==> config.mk <==
export PLATFORM = asap7
export DESIGN_NAME = serial_subtract_ctrl_flat
export DESIGN_NICKNAME = d
export VERILOG_FILES = /design/src/rtl/serial_sub_pkg.sv /design/src/rtl/serial_subtract_ctrl_if.sv /design/src/rtl/sub_bit_cell.sv /design/src/rtl/serial_subtract_ctrl.sv /design/src/flat_wrapper.sv
export SDC_FILE = /design/constraint.sdc
export NUM_CORES = 1
export LEC_CHECK = 0
export BUFFER_PORTS_ARGS = -buffer_cell BUFx2_ASAP7_75t_R
export CAP_MARGIN = 20
export CORE_MARGIN = 3
export CORE_UTILIZATION = 30
export CORNER = BC
export CTS_CLUSTER_SIZE = 28
export DETAILED_ROUTE_END_ITERATION = 8
export PLACE_DENSITY = 0.47
export SLEW_MARGIN = 0
export SYNTH_ARGS = -nofsm -noshare
export SYNTH_HDL_FRONTEND = slang
export SYNTH_SLANG_ARGS = --single-unit
==> constraint.sdc <==
# times in ps, capacitances in fF
create_clock -name clk -period 210 [get_ports clk]
set_clock_uncertainty 20 [all_clocks]
set_input_delay 0 -clock clk [delete_from_list [all_inputs] [get_ports clk]]
set_output_delay 0 -clock clk [all_outputs]
set_load 5 [all_outputs]
==> src/rtl/serial_sub_pkg.sv <==
// serial_sub_pkg: state encoding and counter sizing shared by the serial subtractor
package serial_sub_pkg;
    localparam logic [1:0] S_IDLE = 2'd0, S_RUN = 2'd1, S_DONE = 2'd2;
    typedef enum logic [1:0] {IDLE = S_IDLE, RUN = S_RUN, DONE = S_DONE} state_t;
    function automatic int cnt_width(input int w);
        return (w < 2) ? 1 : $clog2(w);
    endfunction
endpackage

==> src/rtl/serial_subtract_ctrl_if.sv <==
// serial_subtract_ctrl_if: start/busy/done handshake plus operands and result
interface serial_subtract_ctrl_if #(parameter int WIDTH = 8);
    logic             start;
    logic [WIDTH-1:0] a;
    logic [WIDTH-1:0] b;
    logic             busy;
    logic             done;
    logic [WIDTH-1:0] diff;
    logic             borrow_out;
    modport master (output start, a, b, input busy, done, diff, borrow_out);
    modport slave (input start, a, b, output busy, done, diff, borrow_out);
endinterface

==> src/rtl/sub_bit_cell.sv <==
// sub_bit_cell: 1-bit full subtractor from two half-subtract stages
module sub_bit_cell (
    input  logic x,
    input  logic y,
    input  logic bin,
    output logic d,
    output logic bout
);
    logic d1, b1, b2;
    assign d1   = x ^ y;
    assign b1   = ~x & y;
    assign d    = d1 ^ bin;
    assign b2   = ~d1 & bin;
    assign bout = b1 | b2;
endmodule

==> src/rtl/serial_subtract_ctrl.sv <==
// serial_subtract_ctrl: bit-serial a-b, one bit per clock LSB first, start/busy/done handshake
module serial_subtract_ctrl
    import serial_sub_pkg::*;
#(
    parameter int WIDTH = 8
) (
    input logic                  clk,
    input logic                  rst_n,
    serial_subtract_ctrl_if.slave bus
);
    localparam int CW = cnt_width(WIDTH);
    state_t           state;
    logic [WIDTH-1:0] sa, sb, res;
    logic [CW-1:0]    cnt;
    logic             brw, d, bout;
    sub_bit_cell u_cell (.x(sa[0]), .y(sb[0]), .bin(brw), .d(d), .bout(bout));
    always_ff @(posedge clk) begin
        if (!rst_n) begin
            state          <= IDLE;
            sa             <= '0;
            sb             <= '0;
            res            <= '0;
            cnt            <= '0;
            brw            <= 1'b0;
            bus.busy       <= 1'b0;
            bus.done       <= 1'b0;
            bus.diff       <= '0;
            bus.borrow_out <= 1'b0;
        end else begin
            bus.done <= 1'b0;
            case (state)
                IDLE: begin
                    cnt <= '0;
                    if (bus.start) begin
                        sa       <= bus.a;
                        sb       <= bus.b;
                        res      <= '0;
                        brw      <= 1'b0;
                        bus.busy <= 1'b1;
                        state    <= RUN;
                    end
                end
                RUN: begin
                    sa  <= sa >> 1;
                    sb  <= sb >> 1;
                    res <= {d, res[WIDTH-1:1]};
                    brw <= bout;
                    cnt <= cnt + CW'(1);
                    // final bit: publish the result so it is valid alongside done
                    if (cnt == CW'(WIDTH - 1)) begin
                        cnt            <= '0;
                        bus.done       <= 1'b1;
                        bus.diff       <= {d, res[WIDTH-1:1]};
                        bus.borrow_out <= bout;
                        state          <= DONE;
                    end
                end
                DONE: begin
                    bus.busy <= 1'b0;
                    state    <= IDLE;
                end
                default: state <= IDLE;
            endcase
        end
    end
endmodule

==> src/flat_wrapper.sv <==
// flat-port wrapper written by rule: the top's interface ports become plain ports
module serial_subtract_ctrl_flat import serial_sub_pkg::*;
#(
    parameter int WIDTH = 8
)
  (clk, rst_n, bus_start, bus_a, bus_b, bus_busy, bus_done, bus_diff, bus_borrow_out);
  serial_subtract_ctrl_if #(.WIDTH(WIDTH)) bus_i ();
  input logic clk;
  input logic rst_n;
  input wire logic [$bits(bus_i.start)-1:0] bus_start;
  input wire logic [$bits(bus_i.a)-1:0] bus_a;
  input wire logic [$bits(bus_i.b)-1:0] bus_b;
  output wire logic [$bits(bus_i.busy)-1:0] bus_busy;
  output wire logic [$bits(bus_i.done)-1:0] bus_done;
  output wire logic [$bits(bus_i.diff)-1:0] bus_diff;
  output wire logic [$bits(bus_i.borrow_out)-1:0] bus_borrow_out;
  assign bus_i.start = bus_start;
  assign bus_i.a = bus_a;
  assign bus_i.b = bus_b;
  assign bus_busy = bus_i.busy;
  assign bus_done = bus_i.done;
  assign bus_diff = bus_i.diff;
  assign bus_borrow_out = bus_i.borrow_out;
  serial_subtract_ctrl #(.WIDTH(WIDTH)) u_core (.clk(clk), .rst_n(rst_n), .bus(bus_i));
endmodule
==> reports/qor.yml, run 1 <==
p_int_w: 0.000418
power_frac_comb_pct: 19.4
port_buffers: 29
postCtsSetupBuffers: 0
clkTransAtPathRegs_ps: 25
grt_first_pass_wirelength_um: 861
clock-sinks: 40
firstDrtPassIters: 4
clockBufferDepth: 2
num_rows: 33
fin_nets: 298
synth_top_area_share_pct: 43.9
crit_path_max_fanout: 30
route.detailed.drc: 0
drt-wirelength-per-cell_um: 1.51
setup_violations: 0
numCtsBuffers: 5
ys_types: 26
tns_ps: 0
timing.fmax_mhz: 5080
antenna_left: 0
grtUsageTotal_pct: 2.75
ys_warn_count: 1
whs_ps: 1.22
final_cell_mix: "95 x BUFx2, 40 x DFFHQNx1, 25 x OA211x2, 24 x AND2x2, 22 x NAND2x1"
power_frac_clock_pct: 25.8
swShare_pct: 26.5
layout-drive-gt1-share_pct: 58.8
die_w_um: 15.4
seqPwrFrac_pct: 54.8
die_h_um: 15.4
routed_wl_um: 521
leakagePower_nw: 21.6
htreeDepth: 2
n_antenna_cell: 0
vias: 1869
outcome: "complete, no violations"
clk_latency_ps: 38
critPathCaptureType: "register"
max_slew_margin_pct: 72.0
area_delta_synth_final_pct: 31.0
synth_top_cell_by_area: "DFFHQNx1"
dp_hpwl_um: 351
dieArea_um2: 237
start_util_pct: 31.9
maxCapViolCount: 0
overflow: 0
cts_tree: "done"
ctsHoldBuffers: 59
min_path_type: "primary input to register"
synthesis.nets: 208
final_common_cell: "BUFx2"
switchingPower_w: 0.000150
grt_pass1_vias: 1864
ioPinCount: 30
worst_slew_pin_slew_ps: 89.7
fin_crit_sh_pct: 93.8
synth-seq-cells: 40
peakVddDrop_v: 0.00353
ys_seq_area_share_pct: 43.9
crit_type: "register to register"
power.density_nw_per_um2: 16300
rsz0062_at_grt: "false"
cts_resized: 0
coreArea_um2: 83.2
required_ps: 221
arrival_ps: 208
synth_area_leaders: "DFFHQNx1 44%, OA211x2 11%, AND2x2 7.9%, OAI21x1 7.9%, NAND2x1 7.2%"
hold_viol_final: 0
place_congestion: 0.493
root_buffer: "BUFx2"
syn-cell-area_um2: 26.6
startpoint_type: "register"
post-route-min-period_ps: 197
slew_viol_final: 0
synth.avg_cell_area_um2: 0.141
viasPerCell: 5.42
synthCells: 188
drtIter0Drc: 84
grt_max_degree: 41
area by class of cell:
| type | instances | area (um^2) |
|---|---|---|
| fillers | 449 | 48.4 |
| multi-input cells | 117 | 12.4 |
| flip-flops and latches | 40 | 11.7 |
| repair buffers | 97 | 7.38 |
| well taps | 66 | 1.92 |
| inverters | 17 | 0.802 |
| clock buffers | 8 | 0.627 |
layer usage:
layer	up-vias	GRT usage [%]	wire, um
M6	0	0	0
M3	58	4.65	229
M5	2	1.61	36
M4	31	1.39	36
M7	-	0	0
M1	815	-	-
M2	963	5.92	218
logic make-up (layout without fill, tap and decap cells):
group / count (synthesis) / count (layout) / share of synthesized area, %
AOI/OAI and AO/OA: 60 / 60 / 26.8
DFF: 40 / 40 / 43.9
adders and majority gates: 1 / 1 / 0.768
buffers and inverters: 31 / 122 / 9.44
and+or+nand+nor: 56 / 56 / 19.1
worst max-delay path, cell delays in order (launching register included):
cell and delay (ps):
DFFHQNx1 55, NAND2x2 18, BUFx6f 24, AND2x2 22, BUFx2 12, OA211x2 18
BUFx2 13
per-stage QoR:
step                      setup WS (ps)  power (W)  instance area (um^2)  util, %  cells
final                              13.0   0.000568                  34.8     41.8    345
after detailed placement           28.5   0.000407                  29.9     35.9    278
after global routing               4.39   0.000591                  34.8     41.8    345
after CTS                          16.6   0.000574                  34.8     41.8    345
after global placement             29.2   0.000408                  29.9     35.9    278
after floorplan                    27.1   0.000397                  26.6        -    188
cells in the mapped netlist:
master	n
OAI22x1	8
BUFx2	5
OR3x1	1
BUFx3	1
BUFx8	1
BUFx12f	1
BUFx4f	2
NOR2x1	1
INVx1	16
OR4x1	1
BUFx6f	4
OA21x2	6
NAND2x2	1
AND4x1	3
OA211x2	25
AND2x2	24
INVx5	1
FAx1	1
AND3x1	1
AO21x1	1
OAI21x1	18
NAND2x1	22
OR2x4	1
AND4x2	1
DFFHQNx1	40
AOI21x1	2
path summary, 6_finish.rpt:
path | startpoint | end | slack [ps] | cells after the start
setup / recovery | u_core.state[1] | u_core.sa[5] | 13 | 6
hold / removal | rst_n | u_core.cnt[2] | 1 | 3
setup reg to reg | u_core.state[1] | u_core.sa[5] | 13 | 6
hold reg to reg | u_core.brw | u_core.brw | 29 | 2
flip-flops by register name, indices dropped and copies added (netlist names):
signal / flops
u_core.brw: 1
u_core.bus.borrow_out: 1
u_core.bus.busy: 1
u_core.bus.diff: 8
u_core.bus.done: 1
u_core.cnt: 3
u_core.res: 7
u_core.sa: 8
u_core.sb: 8
u_core.state: 2
power by group through the flow:
stage	Clock [W]	Sequential, W	Combinational [W]
after detailed placement	0	0.000323	0.0000845
after global routing	0.000161	0.000313	0.000117
after floorplan	0	0.000323	0.0000739
after global placement	0	0.000323	0.0000846
after CTS	0.000151	0.000312	0.000111
final	0.000146	0.000312	0.000110
Power figures use the tool's default switching activity.
==> run 2, diff against run 1 <==
--- a/config.mk
+++ b/config.mk
@@ -5,14 +5,16 @@
 export SDC_FILE = /design/constraint.sdc
 export NUM_CORES = 1
 export LEC_CHECK = 0
-export BUFFER_PORTS_ARGS = -buffer_cell BUFx2_ASAP7_75t_R
 export CAP_MARGIN = 20
+export CELL_PAD_IN_SITES_DETAIL_PLACEMENT = 1
+export CELL_PAD_IN_SITES_GLOBAL_PLACEMENT = 1
 export CORE_MARGIN = 3
 export CORE_UTILIZATION = 30
 export CORNER = BC
 export CTS_CLUSTER_SIZE = 28
 export DETAILED_ROUTE_END_ITERATION = 8
-export PLACE_DENSITY = 0.47
+export DONT_BUFFER_PORTS = 1
+export PLACE_DENSITY = 0.52
 export SLEW_MARGIN = 0
 export SYNTH_ARGS = -nofsm -noshare
 export SYNTH_HDL_FRONTEND = slang
==> reports/qor.yml, run 2 (synthesized netlist as in run 1, its figures left out) <==
max_stage_delay_ps: 56  # was 55 ps
whs_ps: 2.65  # was 1.22 ps
grt_pass1_vias: 1911  # was 1,864
grtUsagem4_pct: 1.44  # was 1.39%
setup_violations: 0  # unchanged
viasPerCell: 5.66  # was 5.42
worst_slew_pin_slew_ps: 106  # was 89.7 ps
clockBufferDepth: 2  # unchanged
htreeDepth: 2  # unchanged
final_common_cell: "BUFx2"  # unchanged
clk_latency_ps: 39  # was 38 ps
crit_type: "register to register"  # unchanged
routed_wl_um: 560  # was 521 um
hold_viol_final: 0  # unchanged
max_slew_margin_pct: 66.9  # was 72.0%
die_w_um: 15.4  # unchanged
numCtsBuffers: 5  # unchanged
fin_nets: 282  # was 298
register_area_um2: 11.7  # unchanged
cpMostUsedCell: "BUFx2"  # unchanged
coreArea_um2: 83.2  # unchanged
route.detailed.drc: 0  # unchanged
grt_util_m3_pct: 5.52  # was 4.65%
overflow: 0  # unchanged
drtIter0Drc: 65  # was 84
clock-sinks: 40  # unchanged
crit_path_max_fanout: 19  # was 30
min_path_type: "primary input to register"  # unchanged
area_delta_synth_final_pct: 26.1  # was 31.0%
critPathCaptureType: "register"  # unchanged
cp_slowest_cell: "DFFHQNx1"  # unchanged
rsz0062_at_grt: "false"  # unchanged
grtUsageTotal_pct: 2.92  # was 2.75%
required_ps: 223  # was 221 ps
start_util_pct: 31.9  # unchanged
leakagePower_nw: 20.4  # was 21.6 nW
outcome: "complete, no violations"  # unchanged
power.density_nw_per_um2: 17100  # was 16,300 nW/um^2
timing.fmax_mhz: 4940  # was 5080 MHz
grt_first_pass_wirelength_um: 905  # was 861 um
route.m3.wl_um: 272  # was 229 um
slew_viol_final: 0  # unchanged
fin_crit_sh_pct: 96.4  # was 93.8%
clkTransAtPathRegs_ps: 28  # was 25 ps
multi_input_area_um2: 12.4  # unchanged
die_h_um: 15.4  # unchanged
tns_ps: 0  # unchanged
final_cell_mix: "81 x BUFx2, 40 x DFFHQNx1, 25 x OA211x2, 24 x AND2x2, 22 x NAND2x1"  # was 95 x BUFx2, 40 x DFFHQNx1, 25 x OA211x2, 24 x AND2x2, 22 x NAND2x1
crit_buf_inv: 3  # unchanged
maxCapViolCount: 0  # unchanged
grt_util_m2_pct: 5.54  # was 5.92%
critPathTopFamily: "flip-flops"  # unchanged
vias: 1863  # was 1,869
startpoint_type: "register"  # unchanged
ioPinCount: 30  # unchanged
n_antenna_cell: 0  # unchanged
drt-wirelength-per-cell_um: 1.70  # was 1.51 um
post-route-min-period_ps: 202  # was 197 ps
antenna_left: 0  # unchanged
busiest_layer: "M2"  # unchanged
largestRegisters: "u_core.bus.diff x8, u_core.sa x8, u_core.sb x8"  # unchanged
cts_tree: "done"  # unchanged
num_rows: 33  # unchanged
dp_hpwl_um: 362  # was 351 um
peakVddDrop_v: 0.00397  # was 0.00353 V
root_buffer: "BUFx2"  # unchanged
dr_wl_m4_um: 34  # was 36 um
dieArea_um2: 237  # unchanged
place_congestion: 0.488  # was 0.493
m2_length_um: 218  # unchanged
n_fill_cell: 518  # was 449
crit_chain: "NAND2x2 > BUFx3 > AND2x2 > BUFx2 > OA211x2 > BUFx2"  # was NAND2x2 > BUFx6f > AND2x2 > BUFx2 > OA211x2 > BUFx2
port_buffers: 0  # was 29
firstDrtPassIters: 4  # unchanged
grt_max_degree: 41  # unchanged
arrival_ps: 216  # was 208 ps
layout-drive-gt1-share_pct: 56.3  # was 58.8%
[run 2: cell type report]
cell class                 count  area share, %
inverter                      17           2.39
clock buffer                   8           1.87
sequential                    40           34.8
tap                           66           5.74
timing repair buffer          81           18.2
multi-input combinational    117           37.0
[run 2: final timing paths]
check / start / end / slack, ps / cells past startpoint
setup / recovery: u_core.state[1] / u_core.sa[2] / 8 / 6
hold / removal: bus_b[0] / u_core.sb[0] / 3 / 6
setup reg to reg: u_core.state[1] / u_core.sa[2] / 8 / 6
hold reg to reg: u_core.brw / u_core.brw / 29 / 2
[run 2: repair_timing]
item / in CTS / in global routing
hold endpoints to repair: 40 / 0
setup buffers: 0 / 0
hold buffers: 74 / 0
gates resized for setup: 0 / 1
endpoints found under the setup margin: 0 / 3
[run 2: routing by layer]
layer,share of wire (%),vias up
M7,0,-
M6,0,0
M5,6.3,0
M4,6.1,33
M3,49,48
M2,39,999
M1,-,783
[run 2: power by group]
part,switching [W],total (W),internal (W)
Clock,0.0000953,0.000151,0.0000557
Combinational,0.0000493,0.000111,0.0000614
Sequential,0.0000116,0.000312,0.000300
[run 2: metrics by stage]
stage / utilization, % / power [W] / cell area, um^2 / cells / worst slack, ps
floorplan: - / 0.000397 / 26.6 / 188 / 27.1
global placement: 33.0 / 0.000393 / 27.5 / 247 / 27.1
detailed placement: 33.0 / 0.000394 / 27.5 / 247 / 23.4
CTS: 40.2 / 0.000575 / 33.5 / 329 / 10.1
global route: 40.3 / 0.000591 / 33.5 / 329 / 3.94
finish: 40.3 / 0.000574 / 33.5 / 329 / 7.61
[run 2: worst register-to-register path, stage delays in order, from the launching register on]
cell and delay, ps:
DFFHQNx1 56, NAND2x2 19, BUFx3 29, AND2x2 29, BUFx2 13, OA211x2 19, BUFx2 13
==> run 3, diff against run 2 <==
--- a/config.mk
+++ b/config.mk
@@ -8,7 +8,7 @@
 export CAP_MARGIN = 20
 export CELL_PAD_IN_SITES_DETAIL_PLACEMENT = 1
 export CELL_PAD_IN_SITES_GLOBAL_PLACEMENT = 1
-export CORE_MARGIN = 3
+export CORE_MARGIN = 1.5
 export CORE_UTILIZATION = 30
 export CORNER = BC
 export CTS_CLUSTER_SIZE = 28
==> constraint.sdc (replaced) <==
# times in ps, capacitances in fF
create_clock -name clk -period 234 [get_ports clk]
set_clock_uncertainty 20 [all_clocks]
set_input_delay 0 -clock clk [delete_from_list [all_inputs] [get_ports clk]]
set_output_delay 0 -clock clk [all_outputs]
set_load 5 [all_outputs]
==> reports/qor.yml, run 3 (synthesized netlist as in run 1, its figures left out) <==
outcome: "complete, no violations"  # unchanged
antenna_left: 0  # unchanged
drtIter0Drc: 52  # was 65
hold_viol_final: 0  # unchanged
n_antenna_cell: 0  # unchanged
grt_first_pass_wirelength_um: 848  # was 905 um
grt_util_m3_pct: 8.62  # was 5.52%
htreeDepth: 2  # unchanged
area_delta_synth_final_pct: 26.1  # about the same
setup_violations: 0  # unchanged
final_core_util_pct: 38.8  # was 40.3%
r2r-end: "u_core.sb[1]"  # was u_core.sa[2]
post-route-min-period_ps: 218  # was 202 ps
grt_pass1_vias: 1932  # was 1,911
leakagePower_nw: 20.4  # about the same
tns_ps: 0  # unchanged
clock-sinks: 40  # unchanged
slew_viol_final: 0  # unchanged
n_fill_cell: 540  # was 518
final_cell_mix: "77 x BUFx2, 40 x DFFHQNx1, 25 x OA211x2, 24 x AND2x2, 22 x NAND2x1"  # was 81 x BUFx2, 40 x DFFHQNx1, 25 x OA211x2, 24 x AND2x2, 22 x NAND2x1
register_area_um2: 11.7  # unchanged
coreArea_um2: 86.3  # was 83.2 um^2
busiest_layer: "M2"  # unchanged
viasPerCell: 5.65  # was 5.66
cts_tree: "done"  # unchanged
layout-drive-gt1-share_pct: 55.9  # was 56.3%
post_dp_cell_area_um2: 27.6  # was 27.5 um^2
power_frac_comb_pct: 18.9  # was 19.3%
fin_crit_sh_pct: 93.3  # was 96.4%
peakVddDrop_v: 0.00335  # was 0.00397 V
fin_area_um2: 33.5  # about the same
startpoint_type: "register"  # unchanged
grt_util_m2_pct: 8.83  # was 5.54%
dp_hpwl_um: 330  # was 362 um
min_path_type: "primary input to register"  # unchanged
largestRegisters: "u_core.bus.diff x8, u_core.sa x8, u_core.sb x8"  # unchanged
drt-wirelength-per-cell_um: 1.55  # was 1.70 um
firstDrtPassIters: 3  # was 4
num_rows: 34  # was 33
numCtsBuffers: 5  # unchanged
vias: 1858  # was 1,863
clk_latency_ps: 39  # about the same
grtUsagem4_pct: 1.75  # was 1.44%
overflow: 0  # unchanged
routed_wl_um: 511  # was 560 um
grtUsageTotal_pct: 4.28  # was 2.92%
maxCapViolCount: 0  # unchanged
dieArea_um2: 154  # was 237 um^2
die_h_um: 12.4  # was 15.4 um
arrival_ps: 231  # was 216 ps
cts_resized: 0  # unchanged
route.detailed.drc: 0  # unchanged
root_buffer: "BUFx2"  # unchanged
clkTransAtPathRegs_ps: 27  # was 28 ps
port_buffers: 0  # unchanged
crit_type: "register to register"  # unchanged
timing.fmax_mhz: 4580  # was 4940 MHz
switchingPower_w: 0.000142  # was 0.000156 W
critPathCaptureType: "register"  # unchanged
power_frac_clock_pct: 26.9  # was 26.3%
worstReg2RegStart: "u_core.state[0]"  # was u_core.state[1]
start_util_pct: 30.8  # was 31.9%
cp-endpoint: "u_core.sb[1]"  # was u_core.sa[2]
die_w_um: 12.4  # was 15.4 um
r2r_cells: 7  # was 6
rsz0062_at_grt: "false"  # unchanged
max_slew_margin_pct: 70.6  # was 66.9%
worst_slew_pin_slew_ps: 93.9  # was 106 ps
power.density_nw_per_um2: 15500  # was 17,100 nW/um^2
regToRegSetupSlack_ps: 16  # was 8 ps
multi_input_area_um2: 12.4  # unchanged
p_int_w: 0.000376  # was 0.000417 W
clockBufferDepth: 2  # unchanged
crit_path_max_fanout: 13  # was 19
seqPwrFrac_pct: 54.2  # was 54.4%
required_ps: 246  # was 223 ps
place_congestion: 0.489  # was 0.488
cp-startpoint: "u_core.state[0]"  # was u_core.state[1]
grt_max_degree: 41  # unchanged
ioPinCount: 30  # unchanged
final_common_cell: "BUFx2"  # unchanged
swShare_pct: 27.4  # was 27.2%
whs_ps: 2.35  # was 2.65 ps
fin_nets: 280  # was 282
total_power_w: 0.000518  # was 0.000574 W
==> run 3: cell types whose count changed in the layout (fill, tap and decap cells not counted), sizes merged <==
cell  previous run  this run
INV             17        18
BUF             89        86
==> run 3: how the worst min path moves through the flow <==
stage	start	end	slack, ps	depth (start not counted)
floorplan	bus_start	u_core.sa[7]	-4	2
global placement	rst_n	u_core.cnt[2]	-15	1
detailed placement	rst_n	u_core.state[0]	-14	1
CTS	bus_b[7]	u_core.sb[7]	0.1	6
global route	bus_b[7]	u_core.sb[7]	0.8	6
finish	bus_b[7]	u_core.sb[7]	2	6
==> run 3: area by class of cell <==
class	count	area share (%)
inverter	17	2.39
timing repair buffer	79	17.8
clock inverter	1	0.218
clock buffer	7	1.78
tap	68	5.92
multi-input combinational	117	37.0
sequential	40	34.8
==> run 3: power groups by stage <==
stage | clock network (W) | registers, W | logic [W]
floorplan | 0 | 0.000290 | 0.0000663
global placement | 0 | 0.000291 | 0.0000622
detailed placement | 0 | 0.000291 | 0.0000631
CTS | 0.000142 | 0.000281 | 0.0000978
global route | 0.000149 | 0.000282 | 0.000103
finish | 0.000139 | 0.000281 | 0.0000980
==> run 3: critical path, stage by stage (launching register included) <==
cell	delay, ps
DFFHQNx1	63
INVx5	14
NAND2x2	23
BUFx6f	26
AND2x2	18
BUFx2	12
OA211x2	18
BUFx2	13
==> run 3: per-layer routing <==
layer / part of all wire (%) / routed length [um]
M2: 41 / 207
M3: 47 / 241
M4: 6.5 / 33
M5: 5.5 / 28
M6: 0 / 0
M7: 0 / 0
==> run 3: through the flow <==
stage | cells | setup WS [ps]
after detailed placement | 249 | 30.8
after CTS | 329 | 16.9
after global routing | 329 | 9.03
after floorplan | 188 | 51.1
final | 329 | 15.7
after global placement | 249 | 34.8
==> run 3: what timing repair did <==
item / 4_1_cts / 5_1_grt
setup buffers: 0 / 0
hold endpoints to repair: 40 / 0
hold buffers: 72 / 0
